==> src/rtl/mul_pkg.sv <==
// Shared definitions for the pipelined RV32M multiply unit.
//   mul_op_e  : two-bit operation encoding carried on in_op
//   PROD_W    : width of the full signed/unsigned product
//   mul_sign  : maps an operation to its {rs1 signed, rs2 signed} flags
package mul_pkg;

    typedef enum logic [1:0] {
        OP_MUL    = 2'b00,
        OP_MULH   = 2'b01,
        OP_MULHSU = 2'b10,
        OP_MULHU  = 2'b11
    } mul_op_e;

    localparam int unsigned PROD_W = 64;

    // Returns {s1, s2}: whether rs1 / rs2 are interpreted as signed.
    function automatic logic [1:0] mul_sign(input mul_op_e op);
        logic [1:0] sgn;
        case (op)
            OP_MUL:    sgn = 2'b11;
            OP_MULH:   sgn = 2'b11;
            OP_MULHSU: sgn = 2'b10;
            OP_MULHU:  sgn = 2'b00;
            default:   sgn = 2'b00;
        endcase
        return sgn;
    endfunction

endpackage

==> src/rtl/Multiplier32_archive.sv <==
// Combinational 32x32 multiplier with independent per-operand signedness.
//   s1, in1 : signedness flag and value of the first operand
//   s2, in2 : signedness flag and value of the second operand
//   out     : full 64-bit product
// Each operand is extended to 64 bits according to its flag; the low 64 bits
// of the extended product are exact because every signed/unsigned 32x32
// product fits in 64 bits two's complement.
module Multiplier32_archive (
    input  logic        s1,
    input  logic [31:0] in1,
    input  logic        s2,
    input  logic [31:0] in2,
    output logic [63:0] out
);

    logic [63:0] in1_ext_s;
    logic [63:0] in2_ext_s;

    // Sign- or zero-extend each operand and form the product.
    always_comb begin
        in1_ext_s = {{32{s1 & in1[31]}}, in1};
        in2_ext_s = {{32{s2 & in2[31]}}, in2};
        out       = in1_ext_s * in2_ext_s;
    end

endmodule

==> src/rtl/mul_unit.sv <==
// Two-stage pipelined RV32M multiply unit (MUL/MULH/MULHSU/MULHU).
//   clk, rst_n            : clock, asynchronous active-low reset
//   flush                 : synchronous kill of both pipeline stages
//   in_valid/in_ready     : issue handshake; in_op/in_rs1/in_rs2/in_tag payload
//   out_valid/out_ready   : writeback handshake; out_result/out_tag payload
// S1 registers operands and signedness flags in front of the multiplier,
// S2 registers the selected product half. in_ready depends combinationally
// on out_ready so a full pipe still accepts while the head is being consumed.
import mul_pkg::*;

module mul_unit #(
    parameter int TAG_W = 5
) (
    input  logic             clk,
    input  logic             rst_n,
    input  logic             flush,
    input  logic             in_valid,
    output logic             in_ready,
    input  logic [1:0]       in_op,
    input  logic [31:0]      in_rs1,
    input  logic [31:0]      in_rs2,
    input  logic [TAG_W-1:0] in_tag,
    output logic             out_valid,
    input  logic             out_ready,
    output logic [31:0]      out_result,
    output logic [TAG_W-1:0] out_tag
);

    logic             s1_valid_q, s1_valid_d;
    logic [31:0]      s1_rs1_q,   s1_rs1_d;
    logic [31:0]      s1_rs2_q,   s1_rs2_d;
    logic             s1_sgn1_q,  s1_sgn1_d;
    logic             s1_sgn2_q,  s1_sgn2_d;
    mul_op_e          s1_op_q,    s1_op_d;
    logic [TAG_W-1:0] s1_tag_q,   s1_tag_d;
    logic             s2_valid_q, s2_valid_d;
    logic [31:0]      s2_result_q, s2_result_d;
    logic [TAG_W-1:0] s2_tag_q,   s2_tag_d;

    logic              s2_adv_s;
    logic              accept_s;
    logic              advance_s;
    logic [1:0]        sign_s;
    logic [PROD_W-1:0] product_s;
    logic [31:0]       half_s;

    // Handshake: S2 frees when empty or consumed; S1 frees when S2 frees.
    always_comb begin
        s2_adv_s  = !s2_valid_q || out_ready;
        in_ready  = !s1_valid_q || s2_adv_s;
        accept_s  = in_valid && in_ready && !flush;
        advance_s = s1_valid_q && s2_adv_s;
        sign_s    = mul_sign(mul_op_e'(in_op));
    end

    Multiplier32_archive u_mult (
        .s1  (s1_sgn1_q),
        .in1 (s1_rs1_q),
        .s2  (s1_sgn2_q),
        .in2 (s1_rs2_q),
        .out (product_s)
    );

    // Half select: MUL keeps the low word, every high-variant the upper word.
    always_comb begin
        case (s1_op_q)
            OP_MUL:    half_s = product_s[31:0];
            OP_MULH:   half_s = product_s[63:32];
            OP_MULHSU: half_s = product_s[63:32];
            OP_MULHU:  half_s = product_s[63:32];
            default:   half_s = product_s[63:32];
        endcase
    end

    // Next-state for both stages; payloads are untouched by flush.
    always_comb begin
        s1_rs1_d    = s1_rs1_q;
        s1_rs2_d    = s1_rs2_q;
        s1_sgn1_d   = s1_sgn1_q;
        s1_sgn2_d   = s1_sgn2_q;
        s1_op_d     = s1_op_q;
        s1_tag_d    = s1_tag_q;
        s2_result_d = s2_result_q;
        s2_tag_d    = s2_tag_q;

        if (flush) begin
            s1_valid_d = 1'b0;
        end else if (accept_s) begin
            s1_valid_d = 1'b1;
        end else if (advance_s) begin
            s1_valid_d = 1'b0;
        end else begin
            s1_valid_d = s1_valid_q;
        end

        if (accept_s) begin
            s1_rs1_d  = in_rs1;
            s1_rs2_d  = in_rs2;
            s1_sgn1_d = sign_s[1];
            s1_sgn2_d = sign_s[0];
            s1_op_d   = mul_op_e'(in_op);
            s1_tag_d  = in_tag;
        end else begin
            s1_rs1_d  = s1_rs1_q;
        end

        if (flush) begin
            s2_valid_d = 1'b0;
        end else if (s2_adv_s) begin
            s2_valid_d = s1_valid_q;
        end else begin
            s2_valid_d = s2_valid_q;
        end

        if (advance_s) begin
            s2_result_d = half_s;
            s2_tag_d    = s1_tag_q;
        end else begin
            s2_result_d = s2_result_q;
        end
    end

    // Pipeline state registers.
    always_ff @(posedge clk or negedge rst_n) begin
        if (!rst_n) begin
            s1_valid_q  <= 1'b0;
            s1_rs1_q    <= 32'd0;
            s1_rs2_q    <= 32'd0;
            s1_sgn1_q   <= 1'b0;
            s1_sgn2_q   <= 1'b0;
            s1_op_q     <= OP_MUL;
            s1_tag_q    <= {TAG_W{1'b0}};
            s2_valid_q  <= 1'b0;
            s2_result_q <= 32'd0;
            s2_tag_q    <= {TAG_W{1'b0}};
        end else begin
            s1_valid_q  <= s1_valid_d;
            s1_rs1_q    <= s1_rs1_d;
            s1_rs2_q    <= s1_rs2_d;
            s1_sgn1_q   <= s1_sgn1_d;
            s1_sgn2_q   <= s1_sgn2_d;
            s1_op_q     <= s1_op_d;
            s1_tag_q    <= s1_tag_d;
            s2_valid_q  <= s2_valid_d;
            s2_result_q <= s2_result_d;
            s2_tag_q    <= s2_tag_d;
        end
    end

    assign out_valid  = s2_valid_q;
    assign out_result = s2_result_q;
    assign out_tag    = s2_tag_q;

endmodule

==> config.mk <==
export PLATFORM = asap7
export DESIGN_NAME = mul_unit
export DESIGN_NICKNAME = d
export VERILOG_FILES = /design/src/rtl/mul_pkg.sv /design/src/rtl/Multiplier32_archive.sv /design/src/rtl/mul_unit.sv
export SDC_FILE = /design/constraint.sdc
export NUM_CORES = 2
export LEC_CHECK = 0
export ABC_AREA = 1
export BUFFER_PORTS_ARGS = -buffer_cell BUFx4_ASAP7_75t_R
export CAP_MARGIN = 25
export CORE_AREA = 2 2 30.3 36.2
export CORNER = BC
export DETAILED_ROUTE_END_ITERATION = 16
export DIE_AREA = 0 0 32.3 38.2
export MAX_ROUTING_LAYER = M5
export PLACE_DENSITY = 0.83
export SLEW_MARGIN = 20
export SYNTH_ARGS = -nofsm -noshare
export SYNTH_HDL_FRONTEND = slang
export SYNTH_SLANG_ARGS = --single-unit
==> constraint.sdc <==
# times in ps, capacitances in fF
create_clock -name clk -period 1450 [get_ports clk]
set_input_delay 145 -clock clk [delete_from_list [all_inputs] [get_ports clk]]
set_output_delay 145 -clock clk [all_outputs]
set_load 3 [all_outputs]
==> impl_results.md <==
* Post-synthesis cell type count at 41
* Critical Path Max Stage Delay at 103 ps
* Endpoints failing hold at 0
* Drt total wl at 14000 um
* DIE WIDTH at 32.3 um
* Async S/R FF share, synth at 100%
* # diodes at 0
* Syn. warnings at 1
* Outcome: finished clean
* Drt wl/cell at 2.23 um
* DRC Markers at 0
* # port buffers at 114
* Root Buffer: BUFx8
* Via/cell ratio at 6.88
* Adder-Cell Fraction of Synth Area at 33.9%
* First-pass DRT Iterations at 7
* Hpwl dp at 11700 um
* H-tree lvl count at 3
* Initial drt markers at 1233
* Total Neg Setup Slack at 0 ps
* Min-delay worst type: flop to flop
* Row cnt at 126
* Crit Reg-Reg Startpoint: s1_rs1_q[3]
* Crit path launch: s1_rs1_q[3]
* Post-synthesis simple-gate area fraction at 22.8%
* Worst EP required at 1489 ps
* CTS Buf Count at 9
* Mapped cell area at 620 um2
* Hold-fix buffers, CTS at 0
* Hold Startpoint: out_result[18]
* Worst setup EP type: flop
* CTS clk-pin slew, worst paths at 19 ps
* Largest area contributor in the netlist: FAx1
* Final Skew at 4.31 ps
* Syn-to-layout area delta at 2.25%
* Syn Area/Cell at 0.104 um2
* CP arrival at 1025 ps
* Die Y at 38.2 um
* First-pass GRT wire length at 22600 um
* Clock Latency Late Sink at 53 ps
* Setup crit start kind: flop
* Filler Cell Count at 4951
* Full die area at 1230 um2
* Largest family of logic cells by synthesized area: adder cells
* Post-CTS setup buffer count at 0
* Cells after Synth at 5961
* Share of layout cells above drive strength 1 at 15.5%
* Synth cell count leaders: INVx1 (1996), NOR2x1 (1167), FAx1 (1024)
* Crit share post-route at 68.0%
* Synth area leaders: FAx1 (34%), NOR2x1 (16%), INVx1 (14%)
* Clock sink total at 112
* RSZ-0062 raised after global routing: no
* Count of final setup violators at 0
* Final worst path period need at 986 ps
* Fin nets at 7076
* Register area share after synthesis at 6.85%
* Slowest stage cell, crit path: FAx1
* Cell with the most instances after synthesis: INVx1
* Core area at 961 um2
* Compound-Gate Fraction of Synth Area at 9.23%
* Post-CTS sizing at 0
* MaxCap Viol Count at 0
* Crit path kind: flop to flop
* Starting Density at 64.5%
* Crit path top cell by count: INVx1
* Synth top area share at 33.7%
* Max transition margin at 17.0%
* I/O Pins at 115
* Synth Register Bits at 112
* Fmax achieved at 1.01 GHz
* Count of final max-slew check failures at 0
* Gr usage total at 18.5%
* Via count at 43294
* Detail Route Antenna Nets at 0
* Pin count of the biggest net entering global routing at 93
* Number of global-route vias before repair at 43319
* CTS tree: done
* Measured slew at the worst slew-check pin at 266 ps
* CP Max Fanout at 19
* Total gr overflow at 0
* GPL Wtd Cong at 0.733
* Longest Clk Path Bufs at 2
* XOR/XNOR Fraction of Synth Area at 9.61%
* Top_reg_cell synth: DFFASRHQNx1
## cell type report
type	instances	area, um2	area share (%)
clock buffer	9	1.57	0.248
multi-input combinational	3559	468	73.9
sequential	112	42.5	6.70
tie	112	4.90	0.773
clock inverter	7	1.65	0.260
inverter	1999	87.5	13.8
tap	316	9.21	1.45
timing repair buffer	183	18.3	2.88
## flip-flops by register name (all words and copies together), names as in the netlist
name	flops
s1_sgn1_q	1
s1_valid_q	1
s1_op_q	2
out_tag	5
out_result	32
s1_tag_q	5
s1_rs1_q	32
s1_sgn2_q	1
s1_rs2_q	32
out_valid	1
## placed cells by master, fill, tap and decap left out, types with 19 or more instances in the layout
master / n
OA211x2: 32
BUFx3: 62
FAx1: 1024
DFFASRHQNx1: 112
NOR2x1: 1167
BUFx4: 114
OA21x2: 43
AND3x1: 19
XNOR2x2: 31
AO32x1: 51
OAI21x1: 52
AO21x1: 261
TIEHIx1: 112
AND2x2: 254
INVx1: 1996
NAND2x1: 124
AOI21x1: 83
XOR2x2: 333
## cells by family (layout without fill, tap and decap cells)
| kind of cell | Yosys count | count (layout) |
|---|---|---|
| adder cells (fa/ha/maj) | 1035 | 1035 |
| AO/OA/AOI/OAI | 553 | 553 |
| other | 1 | 112 |
| flip-flops | 112 | 112 |
| AND/OR/NAND/NOR | 1600 | 1600 |
| XOR/XNOR | 371 | 371 |
| buffers and inverters | 2289 | 2198 |
## final timing paths
| path | to | slack (ps) | cells past startpoint |
|---|---|---|---|
| max in group asynchronous | s1_tag_q[2] | 1203 | 2 |
| setup reg to reg | out_result[22] | 464 | 38 |
| hold / removal | out_result[18] | 41 | 1 |
| min in group asynchronous | s1_rs2_q[24] | 111 | 1 |
| hold reg to reg | out_result[18] | 41 | 1 |
| setup / recovery | out_result[22] | 464 | 38 |
## per-stage QoR
step,area (um2),setup slack [ps],utilization (%),std cells,hold slack [ps]
after floorplan,625,571,-,6072,37.9
after global placement,630,486,65.6,6280,39.7
after detailed placement,630,474,65.6,6280,39.8
after CTS,634,467,66.0,6296,40.1
after global routing,634,431,66.0,6297,41.3
final,634,464,66.0,6297,40.8
## critical path, delay by kind of cell, from the launching register on
family / cells / cell delay, ps
AOI/OAI and AO/OA: 16 / 283
adders and majority gates: 6 / 254
buffers and inverters: 9 / 186
DFF: 1 / 103
xor gates and xnor gates: 3 / 78
and+or+nand+nor: 4 / 57
## layer usage
metal / routed length [um] / vias up / GRT usage (%)
M1: - / 14248 / -
M7: 0 / - / -
M2: 3590 / 24708 / 30.0
M3: 7450 / 4021 / 30.9
M6: 0 / 0 / -
M5: 475 / 0 / 3.10
M4: 2500 / 317 / 5.24
Power is not shown: default switching activity piles up to over one toggle a cycle in this logic, so the estimate is an artifact.
